[src/rtl/demapper_pr_pkg.sv]
// rtl/demapper_pr_pkg.sv - shared constants and slicing helpers for the QAM demapper
package demapper_pr_pkg;

  // Modulation codes as carried on the mod input
  typedef enum logic [1:0] {
    MOD_BPSK  = 2'd0,
    MOD_QPSK  = 2'd1,
    MOD_QAM16 = 2'd2,
    MOD_QAM64 = 2'd3
  } mod_e;

  // Pilot polarity LFSR (x^7+x^4+1) default seed
  localparam logic [6:0] PILOT_SEED_DEFAULT = 7'h7F;

  // Beats carrying a checked pilot: bit b set means beat b is checked
  localparam logic [7:0] PILOT_BEAT_MASK = 8'b0101_0101;
  // Beat whose pilot carries the inverted polarity
  localparam logic [2:0] PILOT_INV_BEAT  = 3'd6;
  localparam logic [2:0] LAST_BEAT       = 3'd7;

  // Slicer decision thresholds; a sample sitting on a threshold goes to the larger magnitude
  localparam logic signed [3:0] TH_0  = 4'sd0;
  localparam logic signed [3:0] TH_P2 = 4'sd2;
  localparam logic signed [3:0] TH_P4 = 4'sd4;
  localparam logic signed [3:0] TH_P6 = 4'sd6;
  localparam logic signed [3:0] TH_N2 = -4'sd2;
  localparam logic signed [3:0] TH_N4 = -4'sd4;
  localparam logic signed [3:0] TH_N6 = -4'sd6;

  function automatic logic is_pilot_beat(input logic [2:0] beat);
    return PILOT_BEAT_MASK[beat];
  endfunction

  // Polarity bit taken from the LFSR taps
  function automatic logic lfsr_bit(input logic [6:0] l);
    return l[6] ^ l[3];
  endfunction

  function automatic logic [6:0] lfsr_next(input logic [6:0] l);
    return {l[5:0], lfsr_bit(l)};
  endfunction

  // 4-level Gray slicer: -3->00, -1->01, +1->11, +3->10
  function automatic logic [1:0] slice_qam16(input logic signed [3:0] v);
    if (v >= TH_P2)     return 2'b10;
    else if (v >= TH_0) return 2'b11;
    else if (v > TH_N2) return 2'b01;
    else                return 2'b00;
  endfunction

  // 8-level Gray slicer: -7..+7 -> 000,001,011,010,110,111,101,100
  function automatic logic [2:0] slice_qam64(input logic signed [3:0] v);
    if (v >= TH_P6)     return 3'b100;
    else if (v >= TH_P4) return 3'b101;
    else if (v >= TH_P2) return 3'b111;
    else if (v >= TH_0)  return 3'b110;
    else if (v > TH_N2)  return 3'b010;
    else if (v > TH_N4)  return 3'b011;
    else if (v > TH_N6)  return 3'b001;
    else                 return 3'b000;
  endfunction

endpackage

[src/rtl/demapper_pr_demapper.sv]
// rtl/demapper_pr_demapper.sv - combinational hard-decision slicer for one subcarrier
module demapper_pr_demapper
  import demapper_pr_pkg::*;
(
  input  logic [7:0] x_iq,
  input  logic [1:0] mod,
  output logic [5:0] bits
);

  logic signed [3:0] i_v;
  logic signed [3:0] q_v;

  assign i_v = x_iq[7:4];
  assign q_v = x_iq[3:0];

  // Slice I into the low field and Q into the field above it; unused MSBs stay 0
  always_comb begin
    bits = '0;
    case (mod)
      MOD_BPSK:  bits[0]   = (i_v >= TH_0);
      MOD_QPSK:  bits[1:0] = {(q_v >= TH_0), (i_v >= TH_0)};
      MOD_QAM16: bits[3:0] = {slice_qam16(q_v), slice_qam16(i_v)};
      MOD_QAM64: bits[5:0] = {slice_qam64(q_v), slice_qam64(i_v)};
      default:   bits      = '0;
    endcase
  end

endmodule

[src/rtl/demapper_pr.sv]
// rtl/demapper_pr.sv - Rx hard QAM demapper with pilot removal and polarity check
module demapper_pr
  import demapper_pr_pkg::*;
#(
  parameter logic [6:0] PILOT_SEED = PILOT_SEED_DEFAULT,
  parameter int         CNT_W      = 8
) (
  input  logic             clk,
  input  logic             rst,
  input  logic             clear,
  input  logic             run,
  input  logic [1:0]       mod,
  input  logic [51:0]      x_in_rx,
  output logic             valid_rx,
  output logic [17:0]      x0,
  output logic [17:0]      x1,
  output logic             sym_end,
  output logic             pilot_err,
  output logic [CNT_W-1:0] pilot_err_cnt
);

  logic [5:0]       sc_bits [6];
  logic [17:0]      x0_d;
  logic [17:0]      x1_d;

  logic [2:0]       beat;
  logic [6:0]       lfsr;
  logic             err_flag;
  logic [CNT_W-1:0] err_cnt;

  logic [2:0]       beat_eff;
  logic [6:0]       lfsr_eff;
  logic             flag_eff;
  logic [CNT_W-1:0] cnt_eff;
  logic [CNT_W-1:0] cnt_inc;
  logic             exp_sign;
  logic             mismatch;
  logic             flag_acc;
  logic             last_beat;

  // Only the pilot sign bit carries information
  logic             unused_pilot_mag;
  assign unused_pilot_mag = ^x_in_rx[50:48];

  genvar k;
  generate
    for (k = 0; k < 6; k++) begin : g_sc
      demapper_pr_demapper u_sc (
        .x_iq (x_in_rx[8*k +: 8]),
        .mod  (mod),
        .bits (sc_bits[k])
      );
    end
  endgenerate

  // Pack three subcarriers per output word at n bits each, matching the Tx layout
  always_comb begin
    x0_d = '0;
    x1_d = '0;
    case (mod)
      MOD_BPSK: begin
        x0_d = {15'b0, sc_bits[2][0], sc_bits[1][0], sc_bits[0][0]};
        x1_d = {15'b0, sc_bits[5][0], sc_bits[4][0], sc_bits[3][0]};
      end
      MOD_QPSK: begin
        x0_d = {12'b0, sc_bits[2][1:0], sc_bits[1][1:0], sc_bits[0][1:0]};
        x1_d = {12'b0, sc_bits[5][1:0], sc_bits[4][1:0], sc_bits[3][1:0]};
      end
      MOD_QAM16: begin
        x0_d = {6'b0, sc_bits[2][3:0], sc_bits[1][3:0], sc_bits[0][3:0]};
        x1_d = {6'b0, sc_bits[5][3:0], sc_bits[4][3:0], sc_bits[3][3:0]};
      end
      default: begin
        x0_d = {sc_bits[2], sc_bits[1], sc_bits[0]};
        x1_d = {sc_bits[5], sc_bits[4], sc_bits[3]};
      end
    endcase
  end

  // Frame-restart view of the state (clear overrides, so a same-cycle beat becomes beat 0) and pilot check
  always_comb begin
    beat_eff  = clear ? 3'd0 : beat;
    lfsr_eff  = clear ? PILOT_SEED : lfsr;
    flag_eff  = clear ? 1'b0 : err_flag;
    cnt_eff   = clear ? '0 : err_cnt;
    cnt_inc   = (&cnt_eff) ? cnt_eff : cnt_eff + 1'b1;
    exp_sign  = lfsr_bit(lfsr_eff) ^ (beat_eff == PILOT_INV_BEAT);
    mismatch  = is_pilot_beat(beat_eff) & (x_in_rx[51] != exp_sign);
    flag_acc  = flag_eff | mismatch;
    last_beat = (beat_eff == LAST_BEAT);
  end

  // Beat counter, pilot LFSR (advances once per symbol on beat 0) and error bookkeeping
  always_ff @(posedge clk or posedge rst) begin
    if (rst) begin
      beat     <= 3'd0;
      lfsr     <= PILOT_SEED;
      err_flag <= 1'b0;
      err_cnt  <= '0;
    end else if (run) begin
      beat <= beat_eff + 3'd1;
      lfsr <= (beat_eff == 3'd0) ? lfsr_next(lfsr_eff) : lfsr_eff;
      if (last_beat) begin
        err_flag <= 1'b0;
        err_cnt  <= flag_acc ? cnt_inc : cnt_eff;
      end else begin
        err_flag <= flag_acc;
        err_cnt  <= cnt_eff;
      end
    end else begin
      beat     <= beat_eff;
      lfsr     <= lfsr_eff;
      err_flag <= flag_eff;
      err_cnt  <= cnt_eff;
    end
  end

  // Output registers: one-cycle latency, data words hold while idle
  always_ff @(posedge clk or posedge rst) begin
    if (rst) begin
      valid_rx  <= 1'b0;
      x0        <= '0;
      x1        <= '0;
      sym_end   <= 1'b0;
      pilot_err <= 1'b0;
    end else begin
      valid_rx  <= run;
      sym_end   <= run & last_beat;
      pilot_err <= run & last_beat & flag_acc;
      if (run) begin
        x0 <= x0_d;
        x1 <= x1_d;
      end
    end
  end

  assign pilot_err_cnt = err_cnt;

endmodule

[config.mk]
export PLATFORM = asap7
export DESIGN_NAME = demapper_pr
export DESIGN_NICKNAME = d
export VERILOG_FILES = /design/src/rtl/demapper_pr_pkg.sv /design/src/rtl/demapper_pr_demapper.sv /design/src/rtl/demapper_pr.sv
export SDC_FILE = /design/constraint.sdc
export NUM_CORES = 1
export LEC_CHECK = 0
export ABC_AREA = 1
export BUFFER_PORTS_ARGS = -buffer_cell BUFx2_ASAP7_75t_R
export CORE_UTILIZATION = 56
export CORNER = TC
export CTS_CLUSTER_SIZE = 30
export DETAILED_ROUTE_END_ITERATION = 12
export PLACE_DENSITY = 0.81
export SLEW_MARGIN = 20
export SYNTH_ARGS = -nofsm -noshare
export SYNTH_HDL_FRONTEND = slang
export SYNTH_SLANG_ARGS = --single-unit
[constraint.sdc]
# times in ps, capacitances in fF
create_clock -name clk -period 395 [get_ports clk]
set_input_delay 79 -clock clk [delete_from_list [all_inputs] [get_ports clk]]
set_output_delay 79 -clock clk [all_outputs]
set_load 0.5 [all_outputs]
==> results.cfg, run 1 <==
[run_status]
status = completed

[clock_network]
cts_tree = done
cts.repair.resized = 0
post-cts-setup-buffer-count = 0
cts.clk_slew.worst_paths_ps = 33
clockBufferDepth = 2
htreeDepth = 3
numCtsBuffers = 9
cts.sinks = 58
clockRootBuffer = BUFx2
clock_latency_ps = 64
hold_buffers = 0

[timing]
fin_crit_ps = 299
finalCritPeriodShare_pct = 75.7
grt_setup_unrepaired = no
slew_viol_final = 0
setup_tns_ps = 0
fin_ws_ps = 96.0
clock_skew_ps = 5.78
finalSetupViolations = 0
tightest_slew_ps = 186
fmax_ghz = 3.34
slew_headroom_pct = 42.0
hold_viol_final = 0

[floorplan]
io_pins = 105
rows = 37
core_area_um2 = 101
die_y_um = 12.2
dieArea_um2 = 149
initial_utilization_pct = 57.4
die_x_um = 12.2

[placed_design]
routabilityCongestion = 0.535
dp_cells = 678
placed_area_um2 = 69.4
portBuffers = 101
hpwl_um = 953
post-place-ws_ps = 47.1

[power]
powerDensity_nw_per_um2 = 5770
total_power_mw = 0.410
peakVddDrop_uv = 2390
p_leak_nw = 48.0

[yosys]
yosysWarnings = 1
netlist.area_leader.share_pct = 37.7
seq_area_frac_synth_pct = 37.7
yosysTopAreaCell = DFFASRHQNx1
synth_cell_types = 35
synthFlopType = DFFASRHQNx1
ys_top_cells_by_area = DFFASRHQNx1, NOR2x1, INVx1
synthCells = 456
synth-seq-cells = 58
synthArstFlopShare_pct = 100
avgSynthCellArea_um2 = 0.128
synth_area_um2 = 58.2

[global_route]
grt_pass1_vias = 4437
grt_overflow = 0
grt_pass1_wl_mm = 1.99
grtUsageTotal_pct = 10.3
grt_max_degree = 39

[detailed_routing]
viasPerCell = 6.58
routed_wl_mm = 1.23
drc = 0
wl_per_cell_um = 1.77
drtIter0Drc = 94
dr_total_vias = 4569
ant_nets = 0
firstDrtPassIters = 4

[final_layout]
antenna_cells = 0
drive_gt1_share_pct = 32.6
fin_nets = 673
design_area_um2 = 71.1
final_cells = 694
area_delta_synth_final_pct = 22.1

[run]
cap_violations = 0

[critical_path]
critPathLaunchType = register
crit_required_ps = 439
crit_arrival_ps = 343
cp-end-kind = register
path_max_fanout = 8
path_class = reg2reg

[hold_path]
hold_class = in2reg
logic make-up after synthesis:
logic type / synth area share (%)
and+or+nand+nor: 22.3
AOI/OAI and AO/OA: 25.7
buffers and inverters: 9.69
DFF: 37.7
xor gates and xnor gates: 4.43
other: 0.0751
stage by stage:
stage | util, % | hold slack (ps)
2_1_floorplan | - | 55.2
3_3_place_gp | 68.4 | 57.1
3_5_place_dp | 68.4 | 59.3
4_1_cts | 70.1 | 31.7
5_1_grt | 70.1 | 25.9
6_report | 70.1 | 30.4
final cells by class:
type	count	area, µm²
tie	58	2.54
sequential	58	22.0
clock inverter	2	0.175
timing repair buffer	105	7.77
multi-input combinational	286	30.6
fill	571	30.3
tap	74	2.16
inverter	97	4.34
clock buffer	14	1.59
critical path, stage by stage (launching register included):
cell         delay [ps]
DFFASRHQNx1          80
INVx1                20
NOR2x1               20
NAND2x1              17
XOR2x2               31
AOI21x1              14
NAND2x1              12
AOI21x1              44
NOR2x1               25
AOI21x1              16
routing by layer:
| metal | track usage, % | vias to the layer above | wire [µm] |
|---|---|---|---|
| M5 | 4.01 | 2 | 64 |
| M2 | 21.1 | 2428 | 385 |
| M7 | 0 | - | 0 |
| M1 | - | 1761 | - |
| M3 | 21.5 | 311 | 624 |
| M6 | 0 | 0 | 0 |
| M4 | 3.74 | 67 | 152 |
cell usage after synthesis (all sizes together), types with 3 or more instances:
| library cell | number |
|---|---|
| NAND3 | 3 |
| AND2 | 10 |
| OA22 | 4 |
| OR3 | 18 |
| OA211 | 9 |
| AO21 | 33 |
| BUF | 14 |
| XOR2 | 9 |
| XNOR2 | 7 |
| AOI22 | 5 |
| NOR2 | 52 |
| DFFASRHQN | 58 |
| OR2 | 5 |
| INV | 97 |
| OAI21 | 14 |
| NAND2 | 31 |
| AND3 | 16 |
| OA21 | 22 |
| AO221 | 11 |
| AO22 | 8 |
| AO32 | 9 |
| AOI21 | 17 |
cells in the final DEF, fill, tap and decap left out, types with 2 or more instances in the layout:
cell | synthesis | final
INVx4 | 0 | 2
AOI22x1 | 5 | 5
AO22x1 | 8 | 8
AND2x2 | 7 | 7
XOR2x2 | 9 | 9
AND3x1 | 15 | 15
AO21x1 | 33 | 33
TIEHIx1 | 1 | 58
AOI21x1 | 17 | 17
INVx2 | 6 | 7
AO32x1 | 9 | 9
NOR2x1 | 47 | 47
BUFx10 | 0 | 2
OAI21x1 | 14 | 14
AO221x1 | 11 | 11
BUFx8 | 0 | 3
OA211x2 | 9 | 9
DFFASRHQNx1 | 58 | 58
NAND2x2 | 3 | 3
INVx1 | 91 | 90
NAND2x1 | 28 | 28
OA22x2 | 4 | 4
BUFx3 | 2 | 3
OR3x1 | 18 | 18
XNOR2x2 | 6 | 6
NAND3x1 | 3 | 3
NOR2x2 | 5 | 5
BUFx2 | 10 | 110
OA21x2 | 22 | 22
AND2x4 | 3 | 3
OR2x2 | 5 | 5
state kept, by name (all words and copies together) (netlist names):
| register | count |
|---|---|
| x1 | 18 |
| pilot_err_cnt | 8 |
| sym_end | 1 |
| x0 | 18 |
| err_flag | 1 |
| beat | 3 |
| pilot_err | 1 |
| valid_rx | 1 |
| lfsr | 7 |
power by group:
group	total, mW	internal (mW)	switching [mW]
registers	0.152	0.144	0.00815
logic	0.122	0.0551	0.0664
clock network	0.137	0.0713	0.0659
total	0.410	0.270	0.140
final timing paths:
| kind | cells past startpoint | slack, ps | end | startpoint |
|---|---|---|---|---|
| setup / recovery | 9 | 96 | pilot_err_cnt[1] | beat[0] |
| hold / removal | 1 | 30 | valid_rx | run |
| setup reg to reg | 9 | 96 | pilot_err_cnt[1] | beat[0] |
| hold reg to reg | 1 | 57 | x1[6] | x1[6] |
| max in group asynchronous | 3 | 239 | x0[4] | rst |
| min in group asynchronous | 2 | 48 | x1[13] | rst |
Note: power is estimated with default switching activity, not from simulation.
==> run 2: changes to the inputs <==
- clock period: 395 -> 290 ps (I/O delays scaled with it)
==> results.cfg, run 2 (same netlist as run 1, synthesis figures left out) <==
[run_status]
status = completed

[power]
total_power_mw = 0.552
powerDensity_nw_per_um2 = 7520
net-switching-power_mw = 0.189
switching_share_pct = 34.2
sequentialPowerShare_pct = 37.4
peakVddDrop_uv = 2840
clock_power_share_pct = 30.6
p_leak_nw = 51.7
comb_power_share_pct = 32.0
p_int_mw = 0.363

[floorplan]
core_area_um2 = 101
die_x_um = 12.2
die_y_um = 12.2
initial_utilization_pct = 57.4
rows = 37
dieArea_um2 = 149
io_pins = 105

[placed_design]
placed_area_um2 = 71.9
portBuffers = 101
routabilityCongestion = 0.523
post-place-ws_ps = -1.92
hpwl_mm = 1.01

[global_route]
grtUsageTotal_pct = 10.7
grt_pass1_wl_mm = 2.07
grt_pass1_vias = 4555
grt_overflow = 0
grtUsagem2_pct = 22.4
grt_max_degree = 39
m3_usage_pct = 22.1
grt_use_m4_pct = 3.42
top_usage_layer = M2

[final_layout]
layout.cells.most_common_list = BUFx2, INVx1, DFFASRHQNx1, TIEHIx1, NOR2x1
antenna_cells = 0
num-fill-cells = 549
drive_gt1_share_pct = 35.1
multi_input_area_um2 = 30.6
design_area_um2 = 73.4
area_delta_synth_final_pct = 26.0
register_area_um2 = 22.0
layout_commonest_cell = BUFx2
fin_util_pct = 72.4
fin_nets = 698

[detailed_routing]
wl_per_cell_um = 1.75
viasPerCell = 6.57
firstDrtPassIters = 5
ant_nets = 0
dr_total_vias = 4714
routed_wl_mm = 1.25
drtIter0Drc = 119
drc = 0

[timing]
fin_ws_ps = 18.1
fin_crit_ps = 272
slew_viol_final = 0
clock_skew_ps = 4.61
grt_setup_unrepaired = no
finalSetupViolations = 0
setup_tns_ps = 0
hold_viol_final = 0
tightest_slew_ps = 103
finalCritPeriodShare_pct = 93.8
slew_headroom_pct = 67.7
fmax_ghz = 3.68

[clock_network]
clock_latency_ps = 62
cts.clk_slew.worst_paths_ps = 29
post-cts-setup-buffer-count = 0
htreeDepth = 3
cts.repair.resized = 0
cts_tree = done
cts.sinks = 58
clockBufferDepth = 2
numCtsBuffers = 9
hold_buffers = 0
clockRootBuffer = BUFx2

[critical_path]
crit_arrival_ps = 316
worstRegToRegCells = 9
cp-end-kind = register
crit_required_ps = 334
path_class = reg2reg
path_max_fanout = 5
critPathLaunchType = register

[hold_path]
hold_class = in2async

[run]
cap_violations = 0
[run 2: through the flow]
step / instances / hold WS, ps
2_1_floorplan: 513 / 47.6
3_3_place_gp: 703 / 57.7
3_5_place_dp: 703 / 58.1
4_1_cts: 718 / 14.3
5_1_grt: 718 / 11.9
6_report: 718 / 14.8
[run 2: layout make-up]
class / count / share of cell area [%]
Multi-Input combinational cell: 286 / 41.7
Sequential cell: 58 / 30.0
Timing Repair Buffer: 130 / 14.0
Inverter: 97 / 5.92
Tie cell: 58 / 3.46
Tap cell: 74 / 2.94
Clock buffer: 14 / 1.99
Clock inverter: 1 / 0.0993
[run 2: path summary, 6_finish.rpt]
path,endpoint,startpoint,slack [ps]
max in group asynchronous,pilot_err_cnt[5],rst,177
setup reg to reg,pilot_err_cnt[6],beat[2],18
hold reg to reg,x1[6],x1[6],57
setup / recovery,pilot_err_cnt[6],beat[2],18
hold / removal,x0[13],rst,15
min in group clk,x1[2],x_in_rx[39],23
[run 2: power groups by stage]
stage          registers, mW  clock network [mW]  logic (mW)
3_5_place_dp           0.212                   0       0.176
4_1_cts                0.206               0.169       0.176
2_1_floorplan          0.211                   0       0.118
5_1_grt                0.207               0.177       0.186
3_3_place_gp           0.211                   0       0.173
6_report               0.206               0.169       0.176
[run 2: per-layer routing]
metal	up-vias	wire, µm
M7	-	0
M6	0	0
M5	0	71
M4	70	136
M3	329	643
M2	2507	402
M1	1808	-
[run 2: critical path, stage by stage, from the launching register on]
cell,delay (ps)
DFFASRHQNx1,81
NOR2x2,23
INVx1,16
OAI21x1,16
NAND2x1,15
OAI21x1,16
OAI21x1,15
NAND3x1,27
INVx2,26
AOI21x1,16
==> run 3: changes to the inputs <==
- PLACE_DENSITY: 0.81 -> 0.83
==> results.cfg, run 3 (same netlist as run 1, synthesis figures left out) <==
[run_status]
status = completed

[detailed_routing]
firstDrtPassIters = 4
drc = 0
ant_nets = 0
dr_total_vias = 4713
viasPerCell = 6.57
drtIter0Drc = 119
routed_wl_mm = 1.26
wl_per_cell_um = 1.75

[floorplan]
die_y_um = 12.2
initial_utilization_pct = 57.4
io_pins = 105
core_area_um2 = 101
die_x_um = 12.2
dieArea_um2 = 149
rows = 37

[clock_network]
cts.repair.resized = 0
clock_latency_ps = 62
hold_buffers = 0
post-cts-setup-buffer-count = 0
htreeDepth = 3
cts_tree = done
cts.sinks = 58
numCtsBuffers = 9
cts.clk_slew.worst_paths_ps = 29
clockRootBuffer = BUFx2
clockBufferDepth = 2

[timing]
fin_ws_ps = 19.4
setup_tns_ps = 0
fin_crit_ps = 271
hold-worst-slack_ps = 7.04
tightest_slew_ps = 96.8
slew_viol_final = 0
hold_viol_final = 0
grt_setup_unrepaired = no
finalCritPeriodShare_pct = 93.3
clock_skew_ps = 5.40
slew_headroom_pct = 69.7
fmax_ghz = 3.70
finalSetupViolations = 0

[power]
p_leak_nw = 51.7
peakVddDrop_uv = 2870
powerDensity_nw_per_um2 = 7720
total_power_mw = 0.567

[final_layout]
fin_util_pct = 72.4
num-fill-cells = 534
drive_gt1_share_pct = 35.0
antenna_cells = 0
area_delta_synth_final_pct = 26.0
fin_nets = 696
final_cells = 717
design_area_um2 = 73.4
layout.cells.most_common_list = BUFx2, INVx1, DFFASRHQNx1, TIEHIx1, NOR2x1
layout_commonest_cell = BUFx2

[placed_design]
dp_cells = 701
routabilityCongestion = 0.555
portBuffers = 101
placed_area_um2 = 71.7
hpwl_mm = 1.01
post-place-ws_ps = -0.966

[global_route]
grt_pass1_vias = 4463
grt_pass1_wl_mm = 2.04
grtUsageTotal_pct = 10.4
grt_max_degree = 39
grt_overflow = 0

[critical_path]
cp-end-kind = register
path_max_fanout = 9
path_class = reg2reg
critPathLaunchType = register
crit_required_ps = 332
crit_arrival_ps = 313

[hold_path]
hold_class = in2reg

[run]
cap_violations = 0
## run 3: changes by cell type in the layout (fill, tap and decap cells not counted), sizes merged
| cell | delta |
|---|---|
| INV | -1 |
## run 3: worst max-delay path, stage by stage, from the launching register on
cell and delay [ps]:
DFFASRHQNx1 76, INVx1 22, BUFx3 24, AO21x1 20, OR3x1 39, INVx1 25
BUFx3 29, OAI21x1 14
## run 3: final timing paths
kind / from / endpoint / slack (ps) / depth (start not counted)
worst max-delay path: beat[1] / lfsr[3] / 19 / 7
worst min-delay path: run / valid_rx / 7 / 1
worst max register to register: beat[1] / lfsr[3] / 19 / 7
worst min register to register: x0[4] / x0[4] / 59 / 1
max in group asynchronous: rst / x0[0] / 187 / 3
min in group asynchronous: rst / sym_end / 11 / 2
## run 3: power breakdown
part / leakage [nW] / total (mW) / switching (mW) / internal, mW
logic: 40.1 / 0.176 / 0.0928 / 0.0827
registers: 9.48 / 0.207 / 0.0113 / 0.196
clock network: 2.08 / 0.184 / 0.0838 / 0.101
total: 51.7 / 0.567 / 0.188 / 0.379
## run 3: area by class of cell
type,count,area [µm²],area share (%)
inverters,97,4.34,5.92
well taps,74,2.16,2.94
repair buffers,128,10.1,13.7
tie cells,58,2.54,3.46
multi-input cells,286,30.6,41.6
flip-flops and latches,58,22.0,30.0
clock buffers,16,1.74,2.36
## run 3: layer usage
metal	routed length (µm)	GRT usage, %
M5	63	4.15
M6	0	0
M7	0	0
M4	138	3.10
M3	639	21.7
M2	413	22.2
